`src/rtl/rr_priority_arbiter.sv`:
```
// Registered arbiter for WIDTH level requesters, fixed-priority (MODE 0) or
// round-robin (MODE 1), presenting a held valid/ready grant.
module rr_priority_arbiter #(
  parameter  int WIDTH = 8,
  parameter  int MODE  = 1,
  localparam int ID_W  = $clog2(WIDTH)
) (
  input  logic             clk,
  input  logic             rst,
  input  logic [WIDTH-1:0] req,
  input  logic             gnt_ready,
  output logic             gnt_valid,
  output logic [ID_W-1:0]  gnt_id,
  output logic [WIDTH-1:0] gnt_onehot
);

  typedef enum logic {S_IDLE, S_GRANT} state_t;

  state_t           r_state, w_state_nxt;
  logic [ID_W-1:0]  r_id, w_id_nxt;
  logic [WIDTH-1:0] r_onehot, w_onehot_nxt;
  logic [ID_W-1:0]  r_ptr, w_ptr_nxt;
  logic [ID_W-1:0]  w_win;
  logic             w_found;

  // Winner search; round-robin scans upward from the pointer with explicit wrap.
  always_comb begin
    w_win   = '0;
    w_found = 1'b0;
    if (MODE == 0) begin
      for (int unsigned i = 0; i < WIDTH; i++) begin
        if (!w_found && req[i]) begin
          w_win   = ID_W'(i);
          w_found = 1'b1;
        end
      end
    end else begin
      for (int unsigned k = 0; k < WIDTH; k++) begin : g_scan
        int unsigned idx;
        idx = int'(r_ptr) + k;
        if (idx >= WIDTH) idx = idx - WIDTH;
        if (!w_found && req[idx]) begin
          w_win   = ID_W'(idx);
          w_found = 1'b1;
        end
      end
    end
  end

  always_comb begin
    w_state_nxt  = r_state;
    w_id_nxt     = r_id;
    w_onehot_nxt = r_onehot;
    w_ptr_nxt    = r_ptr;
    case (r_state)
      S_IDLE: begin
        if (w_found) begin
          w_state_nxt  = S_GRANT;
          w_id_nxt     = w_win;
          w_onehot_nxt = WIDTH'(1) << w_win;
        end
      end
      S_GRANT: begin
        if (gnt_ready) begin
          w_state_nxt  = S_IDLE;
          w_onehot_nxt = '0;
          if (MODE == 1) begin
            w_ptr_nxt = (r_id == ID_W'(WIDTH - 1)) ? '0 : r_id + ID_W'(1);
          end
        end
      end
      default: w_state_nxt = S_IDLE;
    endcase
  end

  always_ff @(posedge clk) begin
    if (rst) begin
      r_state  <= S_IDLE;
      r_id     <= '0;
      r_onehot <= '0;
      r_ptr    <= '0;
    end else begin
      r_state  <= w_state_nxt;
      r_id     <= w_id_nxt;
      r_onehot <= w_onehot_nxt;
      r_ptr    <= w_ptr_nxt;
    end
  end

  assign gnt_valid  = (r_state == S_GRANT);
  assign gnt_id     = r_id;
  assign gnt_onehot = r_onehot;

endmodule
```
`config.mk`:
```
export PLATFORM = asap7
export DESIGN_NAME = rr_priority_arbiter
export DESIGN_NICKNAME = d
export VERILOG_FILES = /design/src/rtl/rr_priority_arbiter.sv
export SDC_FILE = /design/constraint.sdc
export NUM_CORES = 1
export LEC_CHECK = 0
export ABC_AREA = 0
export BUFFER_PORTS_ARGS = -buffer_cell BUFx4_ASAP7_75t_R
export CORE_ASPECT_RATIO = 1.4
export CORE_MARGIN = 1.5
export CORE_UTILIZATION = 40
export CORNER = TC
export DETAILED_ROUTE_END_ITERATION = 6
export HOLD_SLACK_MARGIN = 12.0
export REMOVE_ABC_BUFFERS = 1
export SLEW_MARGIN = 30
export SYNTH_ARGS = -nofsm -noshare
export SYNTH_HDL_FRONTEND = slang
export SYNTH_SLANG_ARGS = --single-unit
```
`constraint.sdc`:
```
# times in ps, capacitances in fF
create_clock -name clk -period 866 [get_ports clk]
set_clock_uncertainty 15 [all_clocks]
set_input_delay 216.5 -clock clk [delete_from_list [all_inputs] [get_ports clk]]
set_output_delay 216.5 -clock clk [all_outputs]
set_load 5 [all_outputs]
```
Word-level counts from Yosys, hierarchy flattened
Cells that the tools add are included.
{"block": "word_totals", "in_bits": 11, "ff_bits": 15, "elab_cells": 105, "out_inout_bits": 12}
{"block": "op_classes", "n_shift": 1, "n_addsub": 16, "bitwise_logic": 1, "muxes": 47, "magnitude_cmp": 16, "n_reduce_logical": 17, "n_eq_ne": 3}
{"operator": "32-bit by 4-bit less-than comparator with 1-bit output, second input constant", "count": 8}
{"operator": "32-bit 2-to-1 mux", "count": 8}
{"operator": "4-bit by 4-bit subtractor with 5-bit output, second input constant", "count": 7}
{"operator": "4-bit greater-or-equal comparator, second input constant", "count": 7}
{"operator": "3-bit 2-to-1 mux", "count": 9}
{"operator": "1-bit binary-select mux with 3-bit select", "count": 8}
{"operator": "1-bit 2-to-1 mux", "count": 18}
{"operator": "3-bit by 3-bit adder with 4-bit output, second input constant", "count": 4}
{"operator": "8-bit 2-to-1 mux", "count": 2}
{"operator": "8-bit case mux with 2 select lines", "count": 1}
{"operator": "3-bit by 2-bit adder with 4-bit output, second input constant", "count": 2}
{"operator": "1-bit by 3-bit << shifter with 8-bit output, first input constant", "count": 1}
{"operator": "1-bit logical AND", "count": 7}
{"operator": "1-bit zero test", "count": 7}
{"operator": "2-bit AND reduction", "count": 3}
{"operator": "3-bit by 4-bit subtractor with 5-bit output, second input constant", "count": 1}
{"operator": "3-bit by 1-bit adder with 4-bit output, second input constant", "count": 1}
{"operator": "3-bit by 4-bit greater-or-equal comparator with 1-bit output, second input constant", "count": 1}
{"operator": "2-bit inequality test, second input constant", "count": 2}
{"operator": "3-bit by 1-bit adder with 3-bit output, second input constant", "count": 1}
{"operator": "3-bit == test, second input constant", "count": 1}
{"operator": "1-bit case mux with 2 select lines", "count": 1}
{"operator": "1-bit inverter", "count": 1}

Longest topological paths before layout
Gate-level depths: netlist of the first run.
{"block": "logic_depth", "depth_word": 29, "mapped_depth": 10, "depth_no_buf": 8}

Least setup slack after synthesis of the first run
Ideal clock, no wire load.
{"block": "synth_timing", "path_kind": "input to register", "startpoint": "in req[2]", "endpoint": "reg r_id[1], in the netlist gnt_id[1]", "n_path_buf": 0, "setup_time_ps": 6.8, "required_time_ps": 844.2, "path_slack_ps": 358.8, "stages": 8, "arrival_ps": 485.5, "path_cell_list": "NAND2x1 OA211x2 OR3x2 OA211x2 AO32x1 OR3x1 OR4x1 OA211x2"}
{"block": "synth_via", "elab_chain_cells": 25}
{"item": "start: declaration", "line_no": "10", "text": "input logic [WIDTH-1:0] req,"}
{"item": "1-bit binary-select mux with 3-bit select", "line_no": "42", "text": "if (!w_found && req[idx]) begin"}
{"item": "1-bit 2-to-1 mux (implied by the code)", "line_no": "42"}
{"item": "1-bit 2-to-1 mux", "line_no": "42"}
{"item": "1-bit zero test", "line_no": "42"}
{"item": "1-bit logical AND", "line_no": "42"}
{"item": "1-bit 2-to-1 mux", "line_no": "42"}
{"item": "1-bit zero test", "line_no": "42"}
{"item": "1-bit logical AND", "line_no": "42"}
{"item": "(+9 left out)"}
{"item": "1-bit 2-to-1 mux", "line_no": "42"}
{"item": "1-bit zero test", "line_no": "42"}
{"item": "1-bit logical AND", "line_no": "42"}
{"item": "1-bit 2-to-1 mux", "line_no": "42"}
{"item": "1-bit zero test", "line_no": "42"}
{"item": "1-bit logical AND", "line_no": "42"}
{"item": "1-bit 2-to-1 mux", "line_no": "42"}
{"item": "2-bit AND reduction (no source line)"}
{"item": "end signal: assignment", "line_no": "84", "text": "r_id <= w_id_nxt;"}
{"item": "end: declaration", "line_no": "20", "text": "logic [ID_W-1:0] r_id, w_id_nxt;"}
Several ways; a longest one is shown, not always the timed one. The select of a mux whose other input is x is not followed.
A chain may end at the register's enable or synchronous reset.

Worst setup path after layout of the first run
{"block": "layout_timing", "startpoint": "in req[7]", "endpoint": "reg r_id[1], in the netlist gnt_id[1]"}
The elaborated chain is that of the path after synthesis.

==> run_summary.xml, run 1 <==
<?xml version="1.0" encoding="UTF-8"?>
<metrics>
  <group name="logic_synthesis">
    <metric name="synth_top_cells_by_area" unit="">DFFHQNx1, OA211x2, AO32x1, NAND2x1, OR3x1</metric>
    <metric name="synth_adder_area_share" unit="">0</metric>
    <metric name="yosysWarnings" unit="">1</metric>
    <metric name="synthDistinctLibCells" unit="">32</metric>
    <metric name="netlist_area_before_placement" unit="um2">21.65</metric>
    <metric name="ys_async_sr_fraction" unit="">0</metric>
    <metric name="synth_cells" unit="">185</metric>
    <metric name="synth.ff_latch_count" unit="">15</metric>
    <metric name="synth-compound-area-share" unit="">0.3333</metric>
    <metric name="synth_sequential_area_ratio" unit="">0.2020</metric>
    <metric name="yosysMostFrequentCell" unit="">INVx1</metric>
    <metric name="synth_comb_area_leader" unit="">compound AO/OA/AOI/OAI gates</metric>
    <metric name="yosys.area_share.xor_xnor" unit="">0.05926</metric>
    <metric name="yosys.area_share.simple" unit="">0.3172</metric>
    <metric name="post_synth.cell_area_avg" unit="um2">0.1170</metric>
    <metric name="ys_flop_type" unit="">DFFHQNx1</metric>
    <metric name="yosys-top-cells-count" unit="">INVx1, OA211x2, NAND2x1, DFFHQNx1, OR3x1</metric>
    <metric name="synth.top_cell.area_share" unit="">0.2020</metric>
    <metric name="synth_top_area_cell" unit="">DFFHQNx1</metric>
  </group>
  <group name="placement">
    <metric name="gp_congestion" unit="">0.5405</metric>
    <metric name="placement.io_buffers" unit="">22</metric>
    <metric name="place.detailed.hpwl" unit="um">431.6</metric>
    <metric name="place.detailed.instances" unit="">263</metric>
    <metric name="worst_slack_at_placement" unit="ps">318.1</metric>
  </group>
  <group name="timing">
    <metric name="min_period_over_period" unit="">0.5799</metric>
    <metric name="setup_viol" unit="">0</metric>
    <metric name="min_period" unit="ps">502.2</metric>
    <metric name="worst_tran_pin_value" unit="ps">115.8</metric>
    <metric name="finalWorstSetupSlack" unit="ps">363.8</metric>
    <metric name="max_clock_freq" unit="MHz">1991</metric>
    <metric name="max-slew-margin-rel" unit="">0.6382</metric>
    <metric name="timing.final.max_slew_violations" unit="">0</metric>
    <metric name="final-hold-violation-count" unit="">0</metric>
    <metric name="setup_tns" unit="ps">0</metric>
    <metric name="grt_setup_unrepaired" unit="">no</metric>
  </group>
  <group name="power_and_ir_drop">
    <metric name="powerDensity" unit="nW/um2">3556</metric>
    <metric name="leakage_power_figure" unit="nW">20.52</metric>
    <metric name="power.ir.vdd_worst" unit="mV">0.7075</metric>
    <metric name="p_total" unit="mW">0.09016</metric>
  </group>
  <group name="clocking">
    <metric name="tritoncts_clock_tree" unit="">built</metric>
    <metric name="cts.hold.buffers_added" unit="">0</metric>
    <metric name="number_of_h_tree_levels" unit="">1</metric>
    <metric name="cts-root-to-sink-buffers" unit="">2</metric>
    <metric name="worst_path_clk_slew" unit="ps">25</metric>
    <metric name="insertion_delay" unit="ps">44</metric>
    <metric name="cts.sinks" unit="">15</metric>
    <metric name="post_cts_resize_count" unit="">0</metric>
    <metric name="post-cts-setup-buffer-count" unit="">0</metric>
    <metric name="cts_root_buf" unit="">BUFx2</metric>
    <metric name="cts_buffers" unit="">3</metric>
  </group>
  <group name="final_layout">
    <metric name="area_growth_syn_to_layout" unit="%">17.11</metric>
    <metric name="final_cells" unit="">267</metric>
    <metric name="count_of_antenna_diodes_in_the_layout" unit="">0</metric>
    <metric name="sequential_cell_area" unit="um2">4.374</metric>
    <metric name="multiInputGateArea" unit="um2">15.37</metric>
    <metric name="drive_above_1_share" unit="">0.3756</metric>
    <metric name="nets" unit="">217</metric>
    <metric name="fillers" unit="">297</metric>
  </group>
  <group name="worst_hold_path">
    <metric name="hp-class" unit="">reg2reg</metric>
    <metric name="hold-path-endpoint" unit="">gnt_onehot[4]$_SDFFE_PP0P_</metric>
    <metric name="hold_start" unit="">gnt_onehot[4]$_SDFFE_PP0P_</metric>
    <metric name="worstHoldPathCells" unit="">2</metric>
  </group>
  <group name="global_route">
    <metric name="number_of_global_route_vias_before_repair" unit="">1767</metric>
    <metric name="gr-usage-all-layers" unit="">0.05710</metric>
    <metric name="overall_overflow_remaining_after_global_route" unit="">0</metric>
    <metric name="grt_pass1_wl" unit="um">812</metric>
    <metric name="grt_max_degree" unit="">35</metric>
  </group>
  <group name="setup_path">
    <metric name="worst-endpoint-arrival" unit="ps">529</metric>
    <metric name="worstSetupStartpointType" unit="">input port</metric>
    <metric name="endpoint_kind" unit="">register</metric>
    <metric name="crit_start" unit="">req[7]</metric>
    <metric name="crit_path_max_incr_delay" unit="ps">49</metric>
    <metric name="worstSetupPathType" unit="">in2reg</metric>
    <metric name="timing.reg2reg.setup_slack" unit="ps">366</metric>
    <metric name="endpoint_of_the_lowest_slack_register_to_register_path" unit="">gnt_id[1]$_SDFFE_PP0P_</metric>
    <metric name="worst-path-max-fanout" unit="">4</metric>
    <metric name="critPathRequiredTime" unit="ps">892</metric>
    <metric name="ff2ff_path_depth" unit="">8</metric>
    <metric name="worst_path_max_delay_cell" unit="">OA211x2</metric>
    <metric name="worst_r2r_startpoint" unit="">r_ptr[0]$_SDFFE_PP0P_</metric>
    <metric name="worst_path_most_repeated_cell" unit="">OA211x2</metric>
    <metric name="timing.critical_path.cells" unit="">BUFx4 -&gt; NAND2x1 -&gt; OA211x2 -&gt; OR3x1 -&gt; OA211x2 -&gt; AND4x1 -&gt; AO32x1 -&gt; OR4x1 -&gt; OA211x2</metric>
  </group>
  <group name="routing">
    <metric name="detailroute.via_count" unit="">1794</metric>
    <metric name="routed_wire_length_per_instance" unit="um">1.914</metric>
    <metric name="drc" unit="">0</metric>
    <metric name="overall_routed_net_length" unit="um">511</metric>
    <metric name="avgViaCountPerCell" unit="">6.719</metric>
    <metric name="drt_first_pass_iters" unit="">3</metric>
    <metric name="final_antenna_net_count" unit="">0</metric>
    <metric name="drt_iter0_drcs" unit="">35</metric>
  </group>
  <group name="floorplanning">
    <metric name="core.rowCount" unit="">31</metric>
    <metric name="die-height" unit="um">11.70</metric>
    <metric name="die_x" unit="um">9.217</metric>
    <metric name="initial_core_util" unit="">0.4202</metric>
    <metric name="io_pins" unit="">23</metric>
    <metric name="floorplan.die_area" unit="um2">107.9</metric>
    <metric name="core_area" unit="um2">51.53</metric>
  </group>
  <group name="run">
    <metric name="max_cap_viol_count" unit="">0</metric>
  </group>
  <group name="run_status">
    <metric name="outcome" unit="">finished, final reports clean</metric>
  </group>
</metrics>
[power by group]
part | switching (mW) | leakage (nW) | internal (mW)
sequential | 0.00202 | 3.35 | 0.0237
combinational | 0.0269 | 16.7 | 0.0225
clock | 0.00663 | 0.512 | 0.00838
[cell type report]
type,count,area share
Tap cell,62,0.07131
Clock buffer,4,0.01668
Timing Repair Buffer,23,0.09201
Inverter,24,0.04140
Sequential cell,15,0.1725
Multi-Input combinational cell,139,0.6061
[critical path, delay by kind of cell]
kind / cells / cell delay [ps]
buffers and inverters: 1 / 22
AND/OR/NAND/NOR: 4 / 121
AO/OA/AOI/OAI: 4 / 167
[cell families (layout without fill, tap and decap cells)]
family          count (synthesis)  in the layout
simple gates                   71             71
compound gates                 60             60
buf+inv                        31             51
flops                          15             15
xor+xnor                        8              8
[sequential cells by signal (all words and copies together), names as in the netlist]
register and count:
gnt_id 3, r_ptr 3, gnt_onehot 8, gnt_valid 1
[layer usage]
layer	GRT usage	up-vias	wire length, um
M1	-	733	-
M3	0.1459	59	301
M7	0	-	0
M6	0	0	0
M2	0.09419	991	170
M4	0.007053	11	20
M5	0.02446	0	19
[worst max-delay path by stage]
stage | endpoint | slack (ps) | cells after the start
floorplan | gnt_id[1]$_SDFFE_PP0P_ | 351 | 8
global placement | gnt_onehot[7]$_SDFFE_PP0P_ | 320 | 9
detailed placement | gnt_id[1]$_SDFFE_PP0P_ | 318 | 9
CTS | gnt_id[1]$_SDFFE_PP0P_ | 367 | 9
global route | gnt_onehot[1]$_SDFFE_PP0P_ | 350 | 8
finish | gnt_id[1]$_SDFFE_PP0P_ | 364 | 9
[stage by stage]
step | instance area [um2] | util | hold WS [ps]
global route | 25.35 | 0.4921 | 50.71
floorplan | 20.79 | - | 47.38
detailed placement | 24.93 | 0.4839 | 48.82
finish | 25.35 | 0.4921 | 47.85
global placement | 24.93 | 0.4839 | 48.17
CTS | 25.35 | 0.4921 | 48.21
[layout by cell type (no fill, tap or decap), drive strengths merged]
master / count
NAND2: 17
AO221: 1
INV: 24
AO222: 1
AO22: 2
DFFHQN: 15
OR3: 16
OAI21: 4
NOR3: 2
AOI22: 2
AND4: 5
BUF: 27
AND3: 8
NOR2: 8
AO32: 13
AO21: 5
XOR2: 2
OA21: 6
OA31: 1
OA222: 1
OR4: 2
AOI211: 2
OA211: 22
AND5: 1
XNOR2: 6
NAND3: 4
AND2: 8
Note: power is estimated with default switching activity, not from simulation.
==> run 2, diff against run 1 <==
--- a/config.mk
+++ b/config.mk
@@ -5,7 +5,7 @@
 export SDC_FILE = /design/constraint.sdc
 export NUM_CORES = 1
 export LEC_CHECK = 0
-export ABC_AREA = 0
+export ABC_AREA = 1
 export BUFFER_PORTS_ARGS = -buffer_cell BUFx4_ASAP7_75t_R
 export CORE_ASPECT_RATIO = 1.4
 export CORE_MARGIN = 1.5
==> constraint.sdc (replaced) <==
# times in ps, capacitances in fF
create_clock -name clk -period 440 [get_ports clk]
set_clock_uncertainty 15 [all_clocks]
set_input_delay 110 -clock clk [delete_from_list [all_inputs] [get_ports clk]]
set_output_delay 110 -clock clk [all_outputs]
set_load 5 [all_outputs]
==> run_summary.xml, run 2 <==
<?xml version="1.0" encoding="UTF-8"?>
<metrics>
  <group name="routing">
    <metric name="drt_iter0_drcs" unit="">12</metric>
    <metric name="drt_first_pass_iters" unit="">3</metric>
    <metric name="drc" unit="">0</metric>
    <metric name="final_antenna_net_count" unit="">0</metric>
    <metric name="detailroute.via_count" unit="">2253</metric>
    <metric name="routed_wire_length_per_instance" unit="um">1.462</metric>
    <metric name="avgViaCountPerCell" unit="">5.591</metric>
    <metric name="overall_routed_net_length" unit="um">589</metric>
  </group>
  <group name="clocking">
    <metric name="number_of_h_tree_levels" unit="">1</metric>
    <metric name="cts_buffers" unit="">3</metric>
    <metric name="cts-root-to-sink-buffers" unit="">2</metric>
    <metric name="insertion_delay" unit="ps">45</metric>
    <metric name="cts.sinks" unit="">15</metric>
    <metric name="cts.hold.buffers_added" unit="">0</metric>
    <metric name="cts_root_buf" unit="">BUFx2</metric>
    <metric name="worst_path_clk_slew" unit="ps">26</metric>
    <metric name="tritoncts_clock_tree" unit="">built</metric>
  </group>
  <group name="timing">
    <metric name="final-hold-violation-count" unit="">0</metric>
    <metric name="grt_setup_unrepaired" unit="">no</metric>
    <metric name="min_period" unit="ps">417.0</metric>
    <metric name="max_clock_freq" unit="MHz">2398</metric>
    <metric name="min_period_over_period" unit="">0.9477</metric>
    <metric name="worst_tran_pin_value" unit="ps">55.73</metric>
    <metric name="setup_viol" unit="">0</metric>
    <metric name="finalWorstSetupSlack" unit="ps">23.03</metric>
    <metric name="timing.final.max_slew_violations" unit="">0</metric>
    <metric name="max-slew-margin-rel" unit="">0.8259</metric>
  </group>
  <group name="logic_synthesis">
    <metric name="synth_cells" unit="">268</metric>
    <metric name="yosysWarnings" unit="">1</metric>
    <metric name="synth_sequential_area_ratio" unit="">0.1395</metric>
    <metric name="synth_top_area_cell" unit="">DFFHQNx1</metric>
    <metric name="yosysMostFrequentCell" unit="">NOR2x1</metric>
    <metric name="yosys-top-cells-count" unit="">NOR2x1, NAND2x1, AOI21x1, INVx1, OAI21x1</metric>
    <metric name="ys_async_sr_fraction" unit="">0</metric>
    <metric name="synth.top_cell.area_share" unit="">0.1395</metric>
    <metric name="ys_flop_type" unit="">DFFHQNx1</metric>
    <metric name="synth.ff_latch_count" unit="">15</metric>
    <metric name="synth_top_cells_by_area" unit="">DFFHQNx1, NOR2x1, NAND2x1, AOI21x1, NAND3x1</metric>
    <metric name="post_synth.cell_area_avg" unit="um2">0.1170</metric>
    <metric name="synthDistinctLibCells" unit="">31</metric>
    <metric name="netlist_area_before_placement" unit="um2">31.35</metric>
  </group>
  <group name="final_layout">
    <metric name="nets" unit="">339</metric>
    <metric name="fillers" unit="">460</metric>
    <metric name="largest_reg_flops" unit="">8</metric>
    <metric name="count_of_antenna_diodes_in_the_layout" unit="">0</metric>
    <metric name="drive_above_1_share" unit="">0.3609</metric>
    <metric name="final_core_utilization" unit="">0.5090</metric>
    <metric name="layout.cells.most_common_list" unit="">NOR2x1, NAND2x1, BUFx3, AOI21x1, INVx1</metric>
    <metric name="area_growth_syn_to_layout" unit="%">24.14</metric>
    <metric name="final_common_cell" unit="">NOR2x1</metric>
  </group>
  <group name="worst_hold_path">
    <metric name="hold_start" unit="">gnt_id[2]$_SDFFE_PP0P_</metric>
    <metric name="hold-path-endpoint" unit="">gnt_id[2]$_SDFFE_PP0P_</metric>
    <metric name="worstHoldPathCells" unit="">1</metric>
    <metric name="hp-class" unit="">reg2reg</metric>
  </group>
  <group name="power_and_ir_drop">
    <metric name="cellInternalPower" unit="mW">0.1262</metric>
    <metric name="clockPowerShare" unit="">0.125</metric>
    <metric name="power.share.sequential" unit="">0.204</metric>
    <metric name="switching_fraction" unit="">0.4773</metric>
    <metric name="powerDensity" unit="nW/um2">6205</metric>
    <metric name="combinationalPowerShare" unit="">0.672</metric>
    <metric name="p_total" unit="mW">0.2415</metric>
    <metric name="p_switching" unit="mW">0.1153</metric>
    <metric name="power.ir.vdd_worst" unit="mV">2.050</metric>
    <metric name="leakage_power_figure" unit="nW">33.74</metric>
  </group>
  <group name="global_route">
    <metric name="grt_max_degree" unit="">15</metric>
    <metric name="number_of_global_route_vias_before_repair" unit="">2312</metric>
    <metric name="overall_overflow_remaining_after_global_route" unit="">0</metric>
    <metric name="gr-usage-all-layers" unit="">0.05366</metric>
    <metric name="grt_pass1_wl" unit="mm">1.008</metric>
  </group>
  <group name="run_status">
    <metric name="outcome" unit="">finished, final reports clean</metric>
  </group>
  <group name="setup_path">
    <metric name="worst-path-max-fanout" unit="">14</metric>
    <metric name="timing.reg2reg.setup_slack" unit="ps">23</metric>
    <metric name="worst_r2r_startpoint" unit="">r_ptr[0]$_SDFFE_PP0P_</metric>
    <metric name="worstSetupStartpointType" unit="">register</metric>
    <metric name="endpoint_kind" unit="">register</metric>
    <metric name="worst-endpoint-arrival" unit="ps">434</metric>
    <metric name="endpoint_of_the_lowest_slack_register_to_register_path" unit="">gnt_onehot[1]$_SDFFE_PP0P_</metric>
    <metric name="critPathRequiredTime" unit="ps">457</metric>
    <metric name="ff2ff_path_depth" unit="">17</metric>
    <metric name="worstSetupPathType" unit="">reg2reg</metric>
  </group>
  <group name="placement">
    <metric name="placement.io_buffers" unit="">22</metric>
    <metric name="worst_slack_at_placement" unit="ps">-13.43</metric>
    <metric name="place.detailed.hpwl" unit="um">529.5</metric>
    <metric name="gp_congestion" unit="">0.5109</metric>
  </group>
  <group name="floorplanning">
    <metric name="die_x" unit="um">10.48</metric>
    <metric name="core.rowCount" unit="">38</metric>
    <metric name="io_pins" unit="">23</metric>
    <metric name="core_area" unit="um2">76.46</metric>
    <metric name="floorplan.die_area" unit="um2">141.2</metric>
    <metric name="initial_core_util" unit="">0.4100</metric>
    <metric name="die-height" unit="um">13.47</metric>
  </group>
  <group name="run">
    <metric name="max_cap_viol_count" unit="">0</metric>
  </group>
</metrics>
-- run 2: final cells by class --
class / count / area [um2] / share of cell area
clock buffer: 4 / 0.4228 / 0.01087
inverter: 34 / 1.691 / 0.04346
multi-input combinational: 210 / 23.93 / 0.6148
sequential: 15 / 4.389 / 0.1128
tap: 76 / 2.216 / 0.05695
timing repair buffer: 64 / 6.269 / 0.1611
-- run 2: worst max-delay path, cell delays in order (launching register included) --
cell and delay (ps):
DFFHQNx1 57, BUFx6f 29, BUFx3 34, AND2x2 31, NOR2x1 17, NOR2x2 15, OAI21x1 23, BUFx3 23
AOI21x1 12, NAND3x1 25, INVx1 14, NOR2x1 14, NAND2x1 11, NOR2x1 12, NAND2x1 10, NOR2x1 29
NAND3x1 17, AOI21x1 14
-- run 2: per-layer routing --
layer  up-vias  GRT usage  routed length [um]
M6           0          0                   0
M7           -          0                   0
M3          48     0.1361                 350
M5           0    0.01112                  17
M1         979          -                   -
M4          14   0.009364                  16
M2        1212    0.09766                 204
-- run 2: cell families (layout without fill, tap and decap cells) --
| logic type | Yosys count | count (layout) | share of synthesized area |
|---|---|---|---|
| AOI/OAI and AO/OA | 64 | 64 | 0.2344 |
| DFF | 15 | 15 | 0.1395 |
| xor gates and xnor gates | 7 | 7 | 0.03581 |
| and+or+nand+nor | 139 | 139 | 0.4874 |
| buffers and inverters | 43 | 102 | 0.1028 |
-- run 2: power groups by stage --
stage	Clock, mW	Sequential [mW]	Combinational, mW
finish	0.0301	0.0492	0.162
global route	0.0314	0.0495	0.171
detailed placement	0	0.0509	0.162
global placement	0	0.0510	0.161
floorplan	0	0.0540	0.118
CTS	0.0302	0.0492	0.162
-- run 2: worst max-delay path by stage --
stage / start / to / slack, ps
2_1_floorplan: r_ptr[0]$_SDFFE_PP0P_ / gnt_id[1]$_SDFFE_PP0P_ / -90
3_3_place_gp: req[4] / gnt_onehot[6]$_SDFFE_PP0P_ / -12
3_5_place_dp: req[4] / gnt_onehot[5]$_SDFFE_PP0P_ / -13
4_1_cts: r_ptr[1]$_SDFFE_PP0P_ / gnt_onehot[1]$_SDFFE_PP0P_ / 12
5_1_grt: r_ptr[0]$_SDFFE_PP0P_ / gnt_onehot[5]$_SDFFE_PP0P_ / 2
6_report: r_ptr[0]$_SDFFE_PP0P_ / gnt_onehot[1]$_SDFFE_PP0P_ / 23
-- run 2: stage by stage --
step | instances | TNS (ps) | hold WS, ps | cell area, um2
after detailed placement | 398 | -124.1 | 49.10 | 38.21
after global placement | 398 | -101.5 | 48.80 | 38.21
final | 403 | 0 | 47.94 | 38.91
after floorplan | 259 | -972.6 | 44.17 | 29.82
after CTS | 402 | 0 | 49.06 | 38.64
after global routing | 403 | 0 | 52.07 | 38.91
-- run 2: repair_timing --
item,4_1_cts,5_1_grt
gates resized for setup,0,4
setup endpoints to repair,0,10
setup buffers,0,1
==> run 3, diff against run 2 <==
--- a/config.mk
+++ b/config.mk
@@ -7,7 +7,7 @@
 export LEC_CHECK = 0
 export ABC_AREA = 1
 export BUFFER_PORTS_ARGS = -buffer_cell BUFx4_ASAP7_75t_R
-export CORE_ASPECT_RATIO = 1.4
+export CORE_ASPECT_RATIO = 0.75
 export CORE_MARGIN = 1.5
 export CORE_UTILIZATION = 40
 export CORNER = TC
==> constraint.sdc (replaced) <==
# times in ps, capacitances in fF
create_clock -name clk -period 440 [get_ports clk]
set_clock_uncertainty 15 [all_clocks]
set_input_delay 88 -clock clk [delete_from_list [all_inputs] [get_ports clk]]
set_output_delay 88 -clock clk [all_outputs]
set_load 5 [all_outputs]
==> run_summary.xml, run 3 (synthesis gave the netlist of run 2 again) <==
<?xml version="1.0" encoding="UTF-8"?>
<metrics>
  <group name="run_status">
    <metric name="outcome" unit="">finished, final reports clean</metric>
  </group>
  <group name="setup_path">
    <metric name="worst-path-max-fanout" unit="">6</metric>
    <metric name="timing.critical_path.buf_inv" unit="">2</metric>
    <metric name="endpoint_kind" unit="">register</metric>
    <metric name="crit_start" unit="">r_ptr[0]$_SDFFE_PP0P_</metric>
    <metric name="worst-endpoint-arrival" unit="ps">453</metric>
    <metric name="path_delay_family" unit="">simple AND/OR/NAND/NOR gates</metric>
    <metric name="worst_path_max_delay_cell" unit="">DFFHQNx1</metric>
    <metric name="worst_path_most_repeated_cell" unit="">NOR2x1</metric>
    <metric name="worst_r2r_startpoint" unit="">r_ptr[0]$_SDFFE_PP0P_</metric>
    <metric name="worstSetupPathType" unit="">reg2reg</metric>
    <metric name="critPathRequiredTime" unit="ps">466</metric>
    <metric name="crit_path_max_incr_delay" unit="ps">67</metric>
    <metric name="timing.critical_path.cells" unit="">BUFx6f -&gt; BUFx6f -&gt; AND2x2 -&gt; NOR2x2 -&gt; NAND2x1 -&gt; AOI21x1 -&gt; NOR2x1 -&gt; NOR2x1 -&gt; NAND3x1 -&gt; AOI21x1 -&gt; NOR2x1 -&gt; NOR2x1 -&gt; NAND2x1 -&gt; NOR2x2 -&gt; NAND3x1 -&gt; AOI21x1</metric>
    <metric name="timing.reg2reg.setup_slack" unit="ps">14</metric>
    <metric name="worstSetupStartpointType" unit="">register</metric>
  </group>
  <group name="floorplanning">
    <metric name="die-height" unit="um">10.67</metric>
    <metric name="die_x" unit="um">13.22</metric>
    <metric name="io_pins" unit="">23</metric>
    <metric name="floorplan.die_area" unit="um2">141.0</metric>
    <metric name="core_area" unit="um2">74.40</metric>
    <metric name="core.rowCount" unit="">27</metric>
    <metric name="initial_core_util" unit="">0.4213</metric>
  </group>
  <group name="final_layout">
    <metric name="area_growth_syn_to_layout" unit="%">19.95</metric>
    <metric name="final_common_cell" unit="">NOR2x1</metric>
    <metric name="final_core_utilization" unit="">0.5054</metric>
    <metric name="sequential_cell_area" unit="um2">4.374</metric>
    <metric name="fillers" unit="">449</metric>
    <metric name="multiInputGateArea" unit="um2">24.28</metric>
    <metric name="largest_reg_flops" unit="">8</metric>
    <metric name="layout.cells.most_common_list" unit="">NOR2x1, NAND2x1, AOI21x1, INVx1, BUFx3</metric>
    <metric name="drive_above_1_share" unit="">0.3524</metric>
    <metric name="count_of_antenna_diodes_in_the_layout" unit="">0</metric>
    <metric name="nets" unit="">327</metric>
  </group>
  <group name="global_route">
    <metric name="grt-busiest-layer" unit="">M2</metric>
    <metric name="grt.m3_usage" unit="">0.08490</metric>
    <metric name="grt_max_degree" unit="">13</metric>
    <metric name="gr-usage-m4" unit="">0.01298</metric>
    <metric name="gr-usage-all-layers" unit="">0.05155</metric>
    <metric name="m2_usage" unit="">0.1410</metric>
    <metric name="overall_overflow_remaining_after_global_route" unit="">0</metric>
    <metric name="grt_pass1_wl" unit="um">968</metric>
    <metric name="number_of_global_route_vias_before_repair" unit="">2037</metric>
  </group>
  <group name="worst_hold_path">
    <metric name="hold_start" unit="">gnt_id[2]$_SDFFE_PP0P_</metric>
    <metric name="hp-class" unit="">reg2reg</metric>
  </group>
  <group name="clocking">
    <metric name="cts_root_buf" unit="">BUFx2</metric>
    <metric name="insertion_delay" unit="ps">45</metric>
    <metric name="cts.sinks" unit="">15</metric>
    <metric name="worst_path_clk_slew" unit="ps">30</metric>
    <metric name="cts-root-to-sink-buffers" unit="">2</metric>
    <metric name="number_of_h_tree_levels" unit="">1</metric>
    <metric name="cts.hold.buffers_added" unit="">0</metric>
    <metric name="tritoncts_clock_tree" unit="">built</metric>
    <metric name="cts_buffers" unit="">3</metric>
  </group>
  <group name="power_and_ir_drop">
    <metric name="powerDensity" unit="nW/um2">6350</metric>
    <metric name="power.ir.vdd_worst" unit="mV">1.527</metric>
    <metric name="leakage_power_figure" unit="nW">32.94</metric>
  </group>
  <group name="routing">
    <metric name="m2Wirelength" unit="um">288</metric>
    <metric name="overall_routed_net_length" unit="um">593</metric>
    <metric name="drc" unit="">0</metric>
    <metric name="drt_first_pass_iters" unit="">4</metric>
    <metric name="final_antenna_net_count" unit="">0</metric>
    <metric name="routed_wire_length_per_instance" unit="um">1.607</metric>
    <metric name="m4WireLength" unit="um">38</metric>
    <metric name="routed-wl-m3" unit="um">251</metric>
    <metric name="detailroute.via_count" unit="">2261</metric>
    <metric name="drt_iter0_drcs" unit="">50</metric>
    <metric name="avgViaCountPerCell" unit="">6.127</metric>
  </group>
  <group name="timing">
    <metric name="max_clock_freq" unit="MHz">2346</metric>
    <metric name="max-slew-margin-rel" unit="">0.8260</metric>
    <metric name="min_period" unit="ps">426.3</metric>
    <metric name="final-hold-violation-count" unit="">0</metric>
    <metric name="timing.final.max_slew_violations" unit="">0</metric>
    <metric name="timing.hold.ws" unit="ps">47.80</metric>
    <metric name="setup_viol" unit="">0</metric>
    <metric name="min_period_over_period" unit="">0.9689</metric>
    <metric name="worst_tran_pin_value" unit="ps">55.67</metric>
  </group>
  <group name="placement">
    <metric name="place.detailed.hpwl" unit="um">489.5</metric>
    <metric name="placement.io_buffers" unit="">22</metric>
    <metric name="gp_congestion" unit="">0.5287</metric>
  </group>
  <group name="run">
    <metric name="max_cap_viol_count" unit="">0</metric>
  </group>
</metrics>
run 3: cell count changes in the layout (fill, tap and decap cells not counted):
cell / change
DFFHQNx2: -1
BUFx4f: +1
DFFHQNx1: +1
NOR2x1: -4
INVx5: +1
INVx4: -1
NAND2x1: -2
NAND2x2: +2
BUFx3: -13
NOR2x2: +4
run 3: stage by stage:
stage	cells	cell area, um2	power, mW	setup slack, ps	TNS, ps
2_1_floorplan	259	29.82	0.1717	-89.68	-972.6
3_3_place_gp	350	35.06	0.1987	2.150	0
3_5_place_dp	350	35.06	0.1986	0.5551	0
4_1_cts	354	35.49	0.2282	-1.395	-2.669
5_1_grt	369	37.60	0.2479	-0.9985	-1.504
6_report	369	37.60	0.2388	13.70	0
run 3: path summary, 6_finish.rpt:
kind,end,depth (start not counted)
setup / recovery,gnt_onehot[6]$_SDFFE_PP0P_,16
hold / removal,gnt_id[2]$_SDFFE_PP0P_,1
setup reg to reg,gnt_onehot[6]$_SDFFE_PP0P_,16
hold reg to reg,gnt_id[2]$_SDFFE_PP0P_,1
run 3: repair_timing:
action / CTS / global route
setup endpoints to repair: 2 / 10
setup buffers: 0 / 14
pin swaps: 0 / 16
resized for setup: 0 / 16
gates cloned: 0 / 1
run 3: routing by layer:
metal  vias to the layer above  part of all wire
M1                         955                 -
M6                           0                 0
M7                           -                 0
M2                        1203              0.49
M4                          15             0.064
M5                           0             0.024
M3                          88              0.42
run 3: final cells by class:
| class | instances | share of cell area |
|---|---|---|
| multi-input cells | 210 | 0.6456 |
| repair buffers | 52 | 0.1396 |
| flip-flops and latches | 15 | 0.1163 |
| inverters | 34 | 0.04537 |
| well taps | 54 | 0.04188 |
| clock buffers | 4 | 0.01124 |
run 3: worst reg2reg max path, stage delays in order (launching register included):
cell and delay (ps):
DFFHQNx1 67, BUFx6f 28, BUFx6f 24, AND2x2 26, NOR2x2 15, NAND2x1 17
AOI21x1 14, NOR2x1 24, NOR2x1 28, NAND3x1 38, AOI21x1 16, NOR2x1 15
NOR2x1 14, NAND2x1 21, NOR2x2 24, NAND3x1 25, AOI21x1 12
run 3: power by group:
part           leakage [nW]  total, mW  internal (mW)  switching [mW]
combinational          29.1      0.159         0.0587           0.101
clock                 0.512     0.0308         0.0165          0.0143
sequential             3.34     0.0487         0.0464         0.00226
